File: src/rtl/canny_pkg.sv
// Shared definitions for the canny pipeline sequencer: FSM states, slot phase
// layout and the default frame geometry.
package canny_pkg;

  typedef enum logic [1:0] {
    IDLE,
    RUN,
    DRAIN,
    DONE
  } canny_state_e;

  localparam int ADDR_W = 20;

  // Phase layout inside one word slot; hold and multiply trail the shifter.
  localparam int PH_POP         = 0;
  localparam int PH_SHIFT_FIRST = 1;
  localparam int PH_SHIFT_LAST  = 4;
  localparam int PH_HOLD_OFS    = 1;
  localparam int PH_MULT_OFS    = 2;

  localparam int DEF_WORDS_PER_ROW  = 64;
  localparam int DEF_ROWS           = 512;
  localparam int DEF_SLOT_LEN       = 8;
  localparam int DEF_PRIME_WORDS    = 128;
  localparam int DEF_DRAIN_SLOTS    = 128;
  localparam int DEF_NEXT_THRESHOLD = 26214;

endpackage

File: src/rtl/canny_slot_decoder.sv
// Combinational slot decoder: phase plus gating flags to the five datapath
// enables. The parent registers these outputs.
module canny_slot_decoder
  import canny_pkg::*;
#(
  parameter int SLOT_LEN = DEF_SLOT_LEN,
  parameter int PHASE_W  = 3
) (
  input  logic [PHASE_W-1:0] phase,
  input  logic               active,
  input  logic               popAllow,
  input  logic               resultAllow,
  output logic               popEn,
  output logic               shiftEn,
  output logic               holdEn,
  output logic               multEn,
  output logic               outEn
);

  logic [31:0] ph;

  always_comb begin
    ph      = 32'(phase);
    popEn   = active && popAllow && (ph == PH_POP);
    shiftEn = active && (ph >= PH_SHIFT_FIRST) && (ph <= PH_SHIFT_LAST);
    holdEn  = active && (ph >= PH_SHIFT_FIRST + PH_HOLD_OFS)
                     && (ph <= PH_SHIFT_LAST + PH_HOLD_OFS);
    multEn  = active && resultAllow && (ph >= PH_SHIFT_FIRST + PH_MULT_OFS)
                     && (ph <= PH_SHIFT_LAST + PH_MULT_OFS);
    outEn   = active && resultAllow && (ph == SLOT_LEN - 1);
  end

endmodule

File: src/rtl/canny_pipeline_sequencer.sv
// Per-word slot sequencer for the canny datapath: walks a frame of SRAM words,
// primes, drains and signals frame completion. All outputs are registered.
module canny_pipeline_sequencer
  import canny_pkg::*;
#(
  parameter int               WORDS_PER_ROW  = DEF_WORDS_PER_ROW,
  parameter int               ROWS           = DEF_ROWS,
  parameter logic [ADDR_W-1:0] BASE_ADDR     = '0,
  parameter int               SLOT_LEN       = DEF_SLOT_LEN,
  parameter int               PRIME_WORDS    = DEF_PRIME_WORDS,
  parameter int               DRAIN_SLOTS    = DEF_DRAIN_SLOTS,
  parameter int               NEXT_THRESHOLD = DEF_NEXT_THRESHOLD
) (
  input  logic              clk,
  input  logic              reset,
  input  logic              startEn,
  input  logic              stall,
  output logic [ADDR_W-1:0] read_addr,
  output logic              popBufferEn,
  output logic              cannyShiftEn,
  output logic              HoldEn,
  output logic              startMultiplierEn,
  output logic              outEn,
  output logic              getNext,
  output logic              busy,
  output logic              frameDone
);

  // Handshake: startEn is a level request taken only in IDLE (no queuing);
  // getNext is a one-cycle pulse with no acknowledge; stall freezes progress.

  localparam int PHASE_W     = (SLOT_LEN > 1) ? $clog2(SLOT_LEN) : 1;
  localparam int TOTAL_WORDS = WORDS_PER_ROW * ROWS;

  canny_state_e        state, nextState;
  logic [PHASE_W-1:0]  phase;
  logic [ADDR_W-1:0]   wordIdx;
  logic [ADDR_W-1:0]   drainCnt;
  logic                active, slotEnd, resultAllow;
  logic                popD, shiftD, holdD, multD, outD;

  always_comb begin
    active      = ((state == RUN) || (state == DRAIN)) && !stall;
    slotEnd     = active && (32'(phase) == SLOT_LEN - 1);
    resultAllow = (state == DRAIN) || (32'(wordIdx) >= PRIME_WORDS);
    nextState   = state;
    unique case (state)
      IDLE:    if (startEn) nextState = RUN;
      RUN:     if (slotEnd && (32'(wordIdx) == TOTAL_WORDS - 1)) nextState = DRAIN;
      DRAIN:   if (slotEnd && (32'(drainCnt) == DRAIN_SLOTS - 1)) nextState = DONE;
      default: nextState = IDLE;
    endcase
  end

  canny_slot_decoder #(
    .SLOT_LEN (SLOT_LEN),
    .PHASE_W  (PHASE_W)
  ) u_decoder (
    .phase       (phase),
    .active      (active),
    .popAllow    (state == RUN),
    .resultAllow (resultAllow),
    .popEn       (popD),
    .shiftEn     (shiftD),
    .holdEn      (holdD),
    .multEn      (multD),
    .outEn       (outD)
  );

  always_ff @(posedge clk or posedge reset) begin
    if (reset) begin
      state             <= IDLE;
      phase             <= '0;
      wordIdx           <= '0;
      drainCnt          <= '0;
      read_addr         <= BASE_ADDR;
      popBufferEn       <= 1'b0;
      cannyShiftEn      <= 1'b0;
      HoldEn            <= 1'b0;
      startMultiplierEn <= 1'b0;
      outEn             <= 1'b0;
      getNext           <= 1'b0;
      busy              <= 1'b0;
      frameDone         <= 1'b0;
    end else begin
      state             <= nextState;
      popBufferEn       <= popD;
      cannyShiftEn      <= shiftD;
      HoldEn            <= holdD;
      startMultiplierEn <= multD;
      outEn             <= outD;
      busy              <= (nextState != IDLE);
      frameDone         <= (nextState == DONE);
      getNext           <= 1'b0;
      if ((state == IDLE) && startEn) begin
        phase     <= '0;
        wordIdx   <= '0;
        drainCnt  <= '0;
        read_addr <= BASE_ADDR;
        getNext   <= (NEXT_THRESHOLD == 0) && (TOTAL_WORDS > 0);
      end else if (active) begin
        phase <= slotEnd ? '0 : phase + 1'b1;
        // The refill request fires on the edge that moves wordIdx onto the threshold.
        if (slotEnd && (state == RUN)) begin
          wordIdx   <= wordIdx + 1'b1;
          read_addr <= read_addr + 1'b1;
          getNext   <= (32'(wordIdx) + 1 == NEXT_THRESHOLD) && (NEXT_THRESHOLD < TOTAL_WORDS);
        end
        if (slotEnd && (state == DRAIN)) begin
          drainCnt <= drainCnt + 1'b1;
        end
      end
    end
  end

endmodule

File: config.mk
export PLATFORM = asap7
export DESIGN_NAME = canny_pipeline_sequencer
export DESIGN_NICKNAME = d
export VERILOG_FILES = /design/src/rtl/canny_pkg.sv /design/src/rtl/canny_slot_decoder.sv /design/src/rtl/canny_pipeline_sequencer.sv
export SDC_FILE = /design/constraint.sdc
export NUM_CORES = 1
export LEC_CHECK = 0
export BUFFER_PORTS_ARGS = -buffer_cell BUFx2_ASAP7_75t_R
export CORE_MARGIN = 1.2
export CORE_UTILIZATION = 65
export CORNER = TC
export DETAILED_ROUTE_END_ITERATION = 7
export GPL_ROUTABILITY_DRIVEN = 0
export GPL_TIMING_DRIVEN = 0
export PLACE_DENSITY = 0.84
export REMOVE_ABC_BUFFERS = 1
export SKIP_LAST_GASP = 1
export SYNTH_ARGS = -nofsm -noshare
export SYNTH_HDL_FRONTEND = slang
export SYNTH_HIERARCHICAL = 1
export SYNTH_MINIMUM_KEEP_SIZE = 0
export SYNTH_SLANG_ARGS = --single-unit
File: constraint.sdc
# times in ps, capacitances in fF
create_clock -name clk -period 824 [get_ports clk]
set_clock_uncertainty 10 [all_clocks]
set_input_delay 0 -clock clk [delete_from_list [all_inputs] [get_ports clk]]
set_output_delay 0 -clock clk [all_outputs]
set_load 2 [all_outputs]
==> results of run 1 <==
==> final timing paths <==
path                                             start                  endpoint  slack [ps]
worst min-delay path                             reset       frameDone$_DFF_PP0_           7
worst max register to register      state[1]$_DFF_PP0_         getNext$_DFF_PP0_         415
worst min register to register  wordIdx[8]$_DFFE_PP0P_    wordIdx[8]$_DFFE_PP0P_          55
worst max-delay path                state[1]$_DFF_PP0_         getNext$_DFF_PP0_         415
max in group asynchronous                        reset  read_addr[7]$_DFFE_PP0P_         734
min in group clk                               startEn        state[0]$_DFF_PP0_           8
==> tightest hold or removal path: stages <==
cell and delay (ps):
BUFx2 15, BUFx2 17, BUFx2 17, BUFx2 17, BUFx2 18, INVx2 9, BUFx16f 23
==> layout by cell type (no fill, tap or decap), types with 18 or more instances in the layout <==
cell	instances
INVx1	49
TIEHIx1	73
NAND2x1	25
OR3x1	33
BUFx2	51
DFFASRHQNx1	73
OAI21x1	18
AND2x2	19
AND3x1	35
==> routing by layer <==
| layer | global-route usage, % | vias to the layer above |
|---|---|---|
| M7 | 0 | - |
| M6 | 0 | 0 |
| M5 | 2.11 | 0 |
| M4 | 1.96 | 26 |
| M3 | 19.3 | 267 |
| M2 | 20.4 | 2215 |
| M1 | - | 1505 |
==> area by class of cell <==
| class | instances | area, um2 |
|---|---|---|
| Sequential cell | 73 | 27.7 |
| Multi-Input combinational cell | 253 | 26.7 |
| Fill cell | 408 | 18.9 |
| Timing Repair Buffer | 46 | 4.05 |
| Tie cell | 73 | 3.19 |
| Inverter | 51 | 2.32 |
| Tap cell | 68 | 1.98 |
| Clock buffer | 11 | 1.04 |
| Clock inverter | 5 | 0.452 |
==> timing repair <==
action / 4_1_cts / 5_1_grt
endpoints found under the setup margin: 0 / 0
hold buffers: 10 / 1
gates resized for setup: 0 / 0
hold endpoints to repair: 60 / 1
==> cells in the mapped netlist (all sizes together) <==
library cell / instances / area [um2]
NAND3: 1 / 0.160
DFFASRHQN: 73 / 27.7
OR2: 12 / 1.17
AO32: 3 / 0.350
AOI21: 4 / 0.467
AND3: 40 / 3.57
OR3: 33 / 2.89
NOR2: 6 / 0.525
OR4: 19 / 2.00
AND4: 8 / 0.860
OA211: 4 / 0.467
AO211: 1 / 0.233
AND2: 20 / 1.81
OA21: 2 / 0.204
AND5: 3 / 0.525
XNOR2: 17 / 2.76
NAND2: 25 / 2.19
TIEHI: 1 / 0.0437
OAI22: 2 / 0.292
OAI21: 18 / 2.10
BUF: 21 / 1.85
XOR2: 5 / 0.802
OR5: 12 / 1.41
AO21: 13 / 1.14
INV: 51 / 2.30
NOR3: 4 / 0.642
AO22: 1 / 0.131
==> sequential cells by signal (all words and copies together), names as in the netlist <==
register and cells:
cannyShiftEn 1, read_addr 20, wordIdx 20, HoldEn 1, popBufferEn 1, state 2, busy 1, startMultiplierEn 1
frameDone 1, phase 3, drainCnt 20, getNext 1, outEn 1
==> cells by family after synthesis <==
family	after synthesis
xor gates and xnor gates	22
buffers and inverters	72
AOI/OAI and AO/OA	48
other	1
DFF	73
and+or+nand+nor	183
==> power breakdown <==
group	internal [mW]	switching (mW)	total, mW
combinational	0.0358	0.0335	0.0694
sequential	0.0834	0.0150	0.0984
clock	0.0233	0.0387	0.0620
==> metrics.md, run 1 <==
| Metric | Value |
|---|---|
| Synth Area per Inst | `around 0.15 um2` |
| Post-synthesis xor/xnor area fraction | `between 6 and 7%` |
| Worst-path cell chain | `INVx1 > OR3x1 > BUFx6f > AND4x2 > AND5x1 > AND5x2` |
| Critical path type | `reg -> reg` |
| Final Critical Period | `approximately 410 ps` |
| Reg2reg path depth | `6` |
| Design area | `slightly below 70 um2` |
| Largest net degree at the start of global routing | `29` |
| Maxcap violations | `0` |
| Die Width | `approximately 12 um` |
| Area grow syn2layout | `15.1%` |
| Status | `completed` |
| Worst Setup End Kind | `flop` |
| Fin Hold WS | `around 7.5 ps` |
| Core box area | `86.3 um2` |
| Nets@finish | `511` |
| Core Util, Final | `approximately four fifths` |
| DR WL M4 | `around 100 um` |
| DRC errors left | `0` |
| Clk buf depth | `2` |
| PwrDens | `3410 mW/mm2` |
| DR vias/cell | `6.92` |
| Vias in the first global route | `3731` |
| Syn. warnings | `33` |
| Syn Inst Count | `roughly 400` |
| Critical Path Fanout Max | `18` |
| # setup viols final | `0` |
| Length of the first detailed-routing pass in iterations | `4` |
| Seq cells post-synth | `73` |
| Layout Cells excl Fill | `580` |
| Pwr Total | `0.230 mW` |
| Placed inst area | `65.1 um2` |
| Postcts setup bufs | `0` |
| Hold Fails Final Rpt | `0` |
| DR WL/cell | `about 1.7 um` |
| Final period util | `49.6%` |
| Worst-Margin Slew | `between 150 and 200 ps` |
| Setup ws final | `415 ps` |
| WL M2 | `approximately 340 um` |
| M3 WL | `around 520 um` |
| Synthesized area | `58.6 um2` |
| Fmax | `between 2 and 2.5 GHz` |
| Adder-Cell Fraction of Synth Area | `0%` |
| Clock-pin slew on the worst setup and hold paths | `between 30 and 40 ps` |
| Port Buf Inserts | `31` |
| Row cnt | `34` |
| CTS tree | `built` |
| CTS Buf Count | `9` |
| Max VDD drop | `between 1000 and 1500 uV` |
| Top Family by Delay on Critical Path | `simple AND/OR/NAND/NOR gates` |
| Worst path depth | `6` |
| Crit path required time | `~860 ps` |
| Top layer in use | `M5` |
| Crit path buffers/inverters | `2` |
| Die Y | `11.9 um` |
| CTS root buf | `BUFx2` |
| Slowest stage delay, CP | `between 80 and 90 ps` |
| Seq/Total Area, Yosys | `a little under half` |
| Compound-gate portion of the synthesized area | `a little under a tenth` |
| Leakage | `47.5 nW` |
| ANT cells | `0` |
| First-pass GRT wire length | `around 1700 um` |
| CP arrival | `around 440 ps` |
| Worst hold path class | `in -> async` |
| RSZ-0062 raised after global routing | `no` |
| Via count | `4013` |
| Setup TNS Final | `0 ps` |
| GRT Total Usage | `between 8 and 9%` |
| Detailed Place HPWL | `~720 um` |
| Cell variety after synth | `38` |
| Slew Limit Fails | `0` |
| Largest family of logic cells by synthesized area | `simple AND/OR/NAND/NOR gates` |
| Clock latency on the worst-skew pair | `roughly 64 ps` |
| WL final | `slightly below 1000 um` |
| Clock tree sinks | `73` |
| # IOs | `32` |
| Critical path's slowest cell | `DFFASRHQNx1` |
| Htree depth | `3` |
| Placed cells | `about 550` |
| Die area | `approximately 140 um2` |
| Antenna-violating nets left | `0` |
| Initial DRC count | `just under 90` |
| Startpoint Class | `flop` |
| Grt ovf | `0` |
| Simple-gate area share of the yosys netlist | `30.3%` |
| Starting density of the core | `67.9%` |
| Rel. slew slack | `about 45%` |
| Pre-CTS setup slack | `between 400 and 500 ps` |
| Share of layout cells above drive strength 1 | `a little over a quarter` |
(Power assumes the default switching activity.)
==> run 2: changes to the inputs <==
- ABC_AREA: not set -> 1
- CORE_UTILIZATION: 65 -> 61
- PLACE_DENSITY: 0.84 -> 0.79
- clock period: 824 -> 420 ps (I/O delays scaled with it)
==> run 2 against run 1 <==
- hold slack got worse by 1.2 ps
- global-route usage rose by 0.064 points
- first-iteration DRC count did not move
- clock power rose by 120%
- utilization fell by 5.3 points
- fmax rose by 2.3%
- die area rose by 20%
- cell area rose by 17%
- setup slack got worse by 390 ps
- critical path depth did not move
- routed wire length rose by 21%
- highest routed layer unchanged
==> metrics.md, run 2 <==
| Metric | Value |
|---|---|
| R2R Setup Slk | `20 ps (-395 ps)` |
| Async set-or-reset flop fraction in the synthesized netlist | `100% (unchanged)` |
| Port Buf Inserts | `31 (unchanged)` |
| Top post-synthesis cells by area | `DFFASRHQNx1 40%, NOR2x1 6.9%, NAND2x1 6.0%, INVx1 5.6%, OAI21x1 4.4%` |
| Detailed Place HPWL | `920 um (+28%)` |
| CTS root buf | `BUFx2` |
| DR vias/cell | `6.62 (-4.3%)` |
| Layout Cells excl Fill | `714 (+23%)` |
| Critical Path Fanout Max | `14 (-4)` |
| Seq/Total Area, Yosys | `40.3% (-7.0 points)` |
| Adder-Cell Fraction of Synth Area | `0% (unchanged)` |
| Postcts setup bufs | `0 (unchanged)` |
| Final period util | `95.1% (+45 points)` |
| Worst Setup End Kind | `flop` |
| Fin Hold WS | `6.28 ps (-1.20 ps)` |
| Worst Hold End | `drainCnt[15]$_DFFE_PP0P_` |
| GRT Total Usage | `9.04% (+0.064 points)` |
| Die Width | `13.0 um (+9.4%)` |
| M3 WL | `661 um (+27%)` |
| Rel. slew slack | `53.8% (+8.9 points)` |
| Top layer in use | `M5` |
| Maxcap violations | `0 (unchanged)` |
| Largest net degree at the start of global routing | `28 (-3.4%)` |
| Share of layout cells above drive strength 1 | `22.4% (-4.3 points)` |
| ANT cells | `0 (unchanged)` |
| Fillcell total | `596 (+46%)` |
| Top-count cell post-synth | `INVx1` |
| Max VDD drop | `4370 uV (+230%)` |
| Grt ovf | `0 (unchanged)` |
| Slowest stage delay, CP | `84 ps (about the same)` |
| Die area | `169 um2 (+20%)` |
| Crit path required time | `465 ps (-395 ps)` |
| Status | `completed` |
| Hold Fails Final Rpt | `0 (unchanged)` |
| Setup ws final | `20.5 ps (-395 ps)` |
| Fmax | `2.50 GHz (+2.3%)` |
| Post-synthesis xor/xnor area fraction | `3.27% (-2.8 points)` |
| Seq cells post-synth | `73 (unchanged)` |
| Worst Hold Depth | `5` |
| Placed inst area | `76.3 um2 (+17%)` |
| Core box area | `108 um2 (+25%)` |
| Die Y | `13.0 um (+9.4%)` |
| Biggest area consumer among synthesized cells | `DFFASRHQNx1` |
| Top Family by Delay on Critical Path | `simple AND/OR/NAND/NOR gates` |
| Antenna-violating nets left | `0 (unchanged)` |
| Worst-Margin Slew | `148 ps (-28.4 ps)` |
| Leakage | `61.8 nW (+30%)` |
| Nets@finish | `637 (+25%)` |
| CTS tree | `built` |
| Via count | `4729 (+18%)` |
| Simple-gate area share of the yosys netlist | `33.2% (+2.9 points)` |
| Largest family of logic cells by synthesized area | `simple AND/OR/NAND/NOR gates` |
| Storage cell area | `27.7 um2 (unchanged)` |
| First-pass GRT wire length | `2000 um (+19%)` |
| Startpoint Class | `flop` |
| FF-to-FF End | `busy$_DFF_PP0_` |
| RSZ-0062 raised after global routing | `no` |
| Vias in the first global route | `4500 (+21%)` |
| CTS Buf Count | `9 (unchanged)` |
| Design area | `78.6 um2 (+17%)` |
| Synthesized area | `68.7 um2 (+17%)` |
| Placed cells | `690 (+25%)` |
| Reg2reg path depth | `6 (unchanged)` |
| Commonest non-fill, non-tap cell in the layout | `INVx1` |
| Setup TNS Final | `0 ps (unchanged)` |
| Reg2reg start | `state[1]$_DFF_PP0_` |
| Largest registers | `drainCnt: 20 flops, read_addr: 20 flops, wordIdx: 20 flops` |
| DRC errors left | `0 (unchanged)` |
| Commonest cells after routing, fill and taps aside | `86 x INVx1, 73 x DFFASRHQNx1, 73 x TIEHIx1` |
| Length of the first detailed-routing pass in iterations | `3 (-1)` |
| Compound-gate portion of the synthesized area | `15.5% (+6.3 points)` |
| Cell variety after synth | `35 (-7.9%)` |
| WL M2 | `410 um (+19%)` |
| Slew Limit Fails | `0 (unchanged)` |
| Htree depth | `3 (unchanged)` |
| Area of the multi-input gates | `35.7 um2 (+34%)` |
| Syn. warnings | `33 (unchanged)` |
| Post-synth top cells | `88 x INVx1, 73 x DFFASRHQNx1, 54 x NOR2x1, 47 x NAND2x1, 32 x AND3x1` |
| CP arrival | `444 ps (about the same)` |
| Worst hold path class | `in -> reg` |
| DR WL/cell | `1.68 um (-1.8%)` |
| Syn Inst Count | `519 (+30%)` |
| PwrDens | `6290 mW/mm2 (+85%)` |
| Clock tree sinks | `73 (unchanged)` |
| Crit path buffers/inverters | `2 (unchanged)` |
| Clock-pin slew on the worst setup and hold paths | `35 ps (-2 ps)` |
| # IOs | `32 (unchanged)` |
| # setup viols final | `0 (unchanged)` |
| Worst hold path startpoint | `startEn` |
| Clk buf depth | `2 (unchanged)` |
| Pre-CTS setup slack | `-15.0 ps (-440 ps)` |
| Row cnt | `38 (+12%)` |
| Starting density of the core | `63.6% (-4.3 points)` |
| Main synth FF type | `DFFASRHQNx1` |
| Core Util, Final | `72.8% (-5.3 points)` |
| Initial DRC count | `89 (unchanged)` |
| Clock latency on the worst-skew pair | `64 ps (about the same)` |
| WL final | `1200 um (+21%)` |
| Synth top area share | `40.3% (-7.0 points)` |
| Area grow syn2layout | `14.5%` |
| DR WL M4 | `104 um (unchanged)` |
| Pwr Total | `0.495 mW (+120%)` |
| Critical path's slowest cell | `DFFASRHQNx1` |
| Final Critical Period | `400 ps (-9.38 ps)` |
| Synth Area per Inst | `0.132 um2 (-9.8%)` |
| Worst-path cell chain | `NAND3x1 > INVx2 > NOR2x2 > INVx2 > NAND2x1 > NAND3x1` |
| Critical path type | `reg -> reg` |
[run 2: how the worst max path moves through the flow]
stage                     cells after the start                   endpoint                from
after CTS                                     6             busy$_DFF_PP0_  state[1]$_DFF_PP0_
after detailed placement                      6             busy$_DFF_PP0_  state[1]$_DFF_PP0_
after global routing                          9  read_addr[18]$_DFFE_PP0P_  state[1]$_DFF_PP0_
after global placement                        6             busy$_DFF_PP0_  state[1]$_DFF_PP0_
after floorplan                               6             busy$_DFF_PP0_  state[1]$_DFF_PP0_
final                                         6             busy$_DFF_PP0_  state[1]$_DFF_PP0_
[run 2: worst min-delay path: stages]
cell and delay (ps):
BUFx2 13, BUFx2 17, NAND3x1 38, OAI21x1 19, OAI21x1 10
[run 2: routing by layer]
| layer | vias up | GRT usage, % |
|---|---|---|
| M2 | 2620 | 18.4 |
| M7 | - | 0 |
| M6 | 0 | 0 |
| M4 | 26 | 2.60 |
| M1 | 1841 | - |
| M5 | 0 | 2.11 |
| M3 | 242 | 20.5 |
[run 2: power breakdown]
group | total (mW) | internal (mW) | switching, mW
clock network | 0.139 | 0.0715 | 0.0671
logic | 0.149 | 0.0632 | 0.0859
registers | 0.207 | 0.179 | 0.0279
total | 0.495 | 0.314 | 0.181
[run 2: cell families (layout without fill, tap and decap cells)]
logic type | Yosys count | count (layout)
AOI/OAI and AO/OA | 97 | 97
xor gates and xnor gates | 14 | 14
buffers and inverters | 107 | 154
DFF | 73 | 73
other | 1 | 73
and+or+nand+nor | 227 | 227
[run 2: final cells by class]
type	count	share of cell area (%)
multi-input cells	338	45.4
clock buffers	16	2.24
well taps	76	2.82
repair buffers	43	4.73
inverters	95	5.53
tie cells	73	4.06
flip-flops and latches	73	35.2
[run 2: timing repair]
item	4_1_cts	5_1_grt
endpoints found under the setup margin	3	0
gates resized for setup	1	0
hold endpoints to repair	39	0
hold buffers	8	0
==> run 3: changes to the inputs <==
- CORE_ASPECT_RATIO: not set -> 1.5
- clock period: 420 -> 430 ps (I/O delays scaled with it)
==> run 3 against run 2 <==
- global-route usage hardly changed
- clock power is 6% lower
- sequential cell count stayed put
- sequential share of layout area is 0.26 points lower
- combinational power hardly changed
- highest routed layer unchanged
- critical endpoint is now drainCnt[19]$_DFFE_PP0P_
- cell area is 0.74% higher
- count of clock-buffer cells in the layout is 6 lower
- total power is 2.9% lower
==> metrics.md, run 3 (synthesized netlist as in run 2, its figures left out) <==
| Metric | Value |
|---|---|
| CTS Buf Count | `9 (unchanged)` |
| Register share of total power | `42.1% (+0.3 points)` |
| CP arrival | `450 ps (+5 ps)` |
| Worst-path cell chain | `NAND3x1 > BUFx6f > BUFx6f > INVx1 > NOR2x2 > BUFx3 > NAND2x1 > OAI21x1` |
| Die Width | `11.1 um (-15%)` |
| Largest registers | `drainCnt: 20 flops, read_addr: 20 flops, wordIdx: 20 flops` |
| # setup viols final | `0 (unchanged)` |
| Clock tree sinks | `73 (unchanged)` |
| Via count | `4804 (+1.6%)` |
| ANT cells | `0 (unchanged)` |
| Length of the first detailed-routing pass in iterations | `2 (-1)` |
| Detailed Place HPWL | `921 um (+0.16%)` |
| Worst Setup End Kind | `flop` |
| RSZ-0062 raised after global routing | `no` |
| GRT Total Usage | `9.03% (about the same)` |
| Nets@finish | `638 (+0.16%)` |
| Largest net degree at the start of global routing | `33 (+18%)` |
| Core box area | `109 um2 (+0.85%)` |
| DR WL/cell | `1.68 um (+0.25%)` |
| R2R Setup Slk | `17 ps (-4 ps)` |
| Setup crit end | `drainCnt[19]$_DFFE_PP0P_` |
| CTS root buf | `BUFx4` |
| WL final | `1230 um (+2.9%)` |
| DRC errors left | `0 (unchanged)` |
| Critical path's slowest cell | `DFFASRHQNx1` |
| Initial DRC count | `83 (-6.7%)` |
| Share of layout cells above drive strength 1 | `22.4% (-0.035 points)` |
| Fin Hold WS | `2.88 ps (-3.40 ps)` |
| Clock latency on the worst-skew pair | `65 ps (about the same)` |
| Worst setup path start | `state[1]$_DFF_PP0_` |
| First-pass GRT wire length | `2050 um (+2.5%)` |
| Commonest cells after routing, fill and taps aside | `87 x INVx1, 73 x DFFASRHQNx1, 73 x TIEHIx1` |
| Slowest stage delay, CP | `81 ps (-3 ps)` |
| Setup ws final | `16.5 ps (-3.98 ps)` |
| Final Critical Period | `413 ps (+14.0 ps)` |
| Commonest non-fill, non-tap cell in the layout | `INVx1` |
| Slew Limit Fails | `0 (unchanged)` |
| Port Buf Inserts | `31 (unchanged)` |
| Rel. slew slack | `54.4% (+0.65 points)` |
| Critical Path Fanout Max | `13 (-1)` |
| CTS tree | `built` |
| Starting density of the core | `63.1% (-0.54 points)` |
| Worst hold path class | `in -> reg` |
| Hold Fails Final Rpt | `0 (unchanged)` |
| DR WL M4 | `81 um (-22%)` |
| P_int | `0.291 mW (-7.3%)` |
| WL M2 | `417 um (+1.7%)` |
| Placed inst area | `76.9 um2 (+0.76%)` |
| Antenna-violating nets left | `0 (unchanged)` |
| Startpoint Class | `flop` |
| Clk buf depth | `2 (unchanged)` |
| Critical path type | `reg -> reg` |
| Die Y | `15.4 um (+18%)` |
| Htree depth | `3 (unchanged)` |
| Final period util | `96.2% (+1.0 points)` |
| Worst-Margin Slew | `146 ps (-2.09 ps)` |
| Reg2reg start | `state[1]$_DFF_PP0_` |
| Logic gate share of total power | `30.7% (+0.5 points)` |
| Sw Share | `39.4% (+2.8 points)` |
| CP dominant cell by count | `BUFx6f` |
| Clock power frac | `27.2% (-0.8 points)` |
| Leakage | `62.2 nW (+0.66%)` |
| DR vias/cell | `6.55 (-1.0%)` |
| Maxcap violations | `0 (unchanged)` |
| NetSw | `0.189 mW (+4.6%)` |
| Die area | `170 um2 (+0.63%)` |
| FF-to-FF End | `drainCnt[19]$_DFFE_PP0P_` |
| Max VDD drop | `2220 uV (-49%)` |
| Area grow syn2layout | `15.3%` |
| # IOs | `32 (unchanged)` |
| Clock-pin slew on the worst setup and hold paths | `24 ps (-11 ps)` |
| Crit path required time | `466 ps (about the same)` |
| Fmax | `2.42 GHz (-3.4%)` |
| Status | `completed` |
| Grt ovf | `0 (unchanged)` |
| Vias in the first global route | `4586 (+1.9%)` |
| Pre-CTS setup slack | `-29.5 ps (-14.4 ps)` |
| Row cnt | `47 (+24%)` |
| PwrDens | `6060 mW/mm2 (-3.6%)` |
| Reg2reg path depth | `8 (+2)` |
| Design area | `79.2 um2 (+0.74%)` |
| M3 WL | `704 um (+6.5%)` |
| CTS resizes | `0 (-1)` |
## run 3: changes by cell type in the layout (fill, tap and decap cells not counted), sizes merged
cell,previous run,this run
INV,95,101
BUF,59,54
## run 3: worst max-delay path: cells and delay by family, from the launching register on
kind / cells / cell delay, ps
AND/OR/NAND/NOR: 3 / 120
flip-flops: 1 / 81
AO/OA/AOI/OAI: 1 / 9
buffers and inverters: 4 / 160
## run 3: what timing repair did
action                                  4_1_cts  5_1_grt
setup buffers                                 2        0
hold endpoints to repair                     82        9
hold buffers                                  6        1
endpoints found under the setup margin        6        0
## run 3: area by class of cell
class / instances / area, um2
tie: 73 / 3.19
clock inverter: 6 / 0.496
clock buffer: 10 / 1.12
tap: 94 / 2.74
multi-input combinational: 338 / 35.7
fill: 627 / 29.7
timing repair buffer: 44 / 3.94
sequential: 73 / 27.7
inverter: 95 / 4.33
## run 3: worst min-delay path by stage
stage	end	startpoint	depth (start not counted)
finish	drainCnt[16]$_DFFE_PP0P_	startEn	5
global route	drainCnt[17]$_DFFE_PP0P_	startEn	5
CTS	drainCnt[10]$_DFFE_PP0P_	reset	6
detailed placement	read_addr[5]$_DFFE_PP0P_	reset	2
global placement	drainCnt[3]$_DFFE_PP0P_	drainCnt[3]$_DFFE_PP0P_	1
floorplan	phase[0]$_DFFE_PP0P_	stall	2
## run 3: metal layers
layer  track usage (%)  vias up  part of all wire [%]
M7                   0        -                     0
M6                   0        0                     0
M5                2.86        0                   2.3
M4                1.20       34                   6.6
M3                20.6      233                    57
M2                18.7     2694                    34
M1                   -     1843                     -
## run 3: stage by stage
step	cells	setup TNS (ps)	util [%]	total power, mW
2_1_floorplan	579	-218	-	0.325
3_5_place_dp	708	-86.8	70.5	0.354
4_1_cts	732	0	72.6	0.482
5_1_grt	733	0	72.7	0.497
3_3_place_gp	704	-1882	69.7	0.349
6_report	733	0	72.7	0.480
## run 3: power by group through the flow
| stage | logic [mW] | registers, mW | clock network (mW) |
|---|---|---|---|
| after floorplan | 0.121 | 0.204 | 0 |
| after global placement | 0.142 | 0.207 | 0 |
| after detailed placement | 0.146 | 0.207 | 0 |
| after CTS | 0.148 | 0.202 | 0.131 |
| after global routing | 0.155 | 0.204 | 0.138 |
| final | 0.148 | 0.202 | 0.131 |
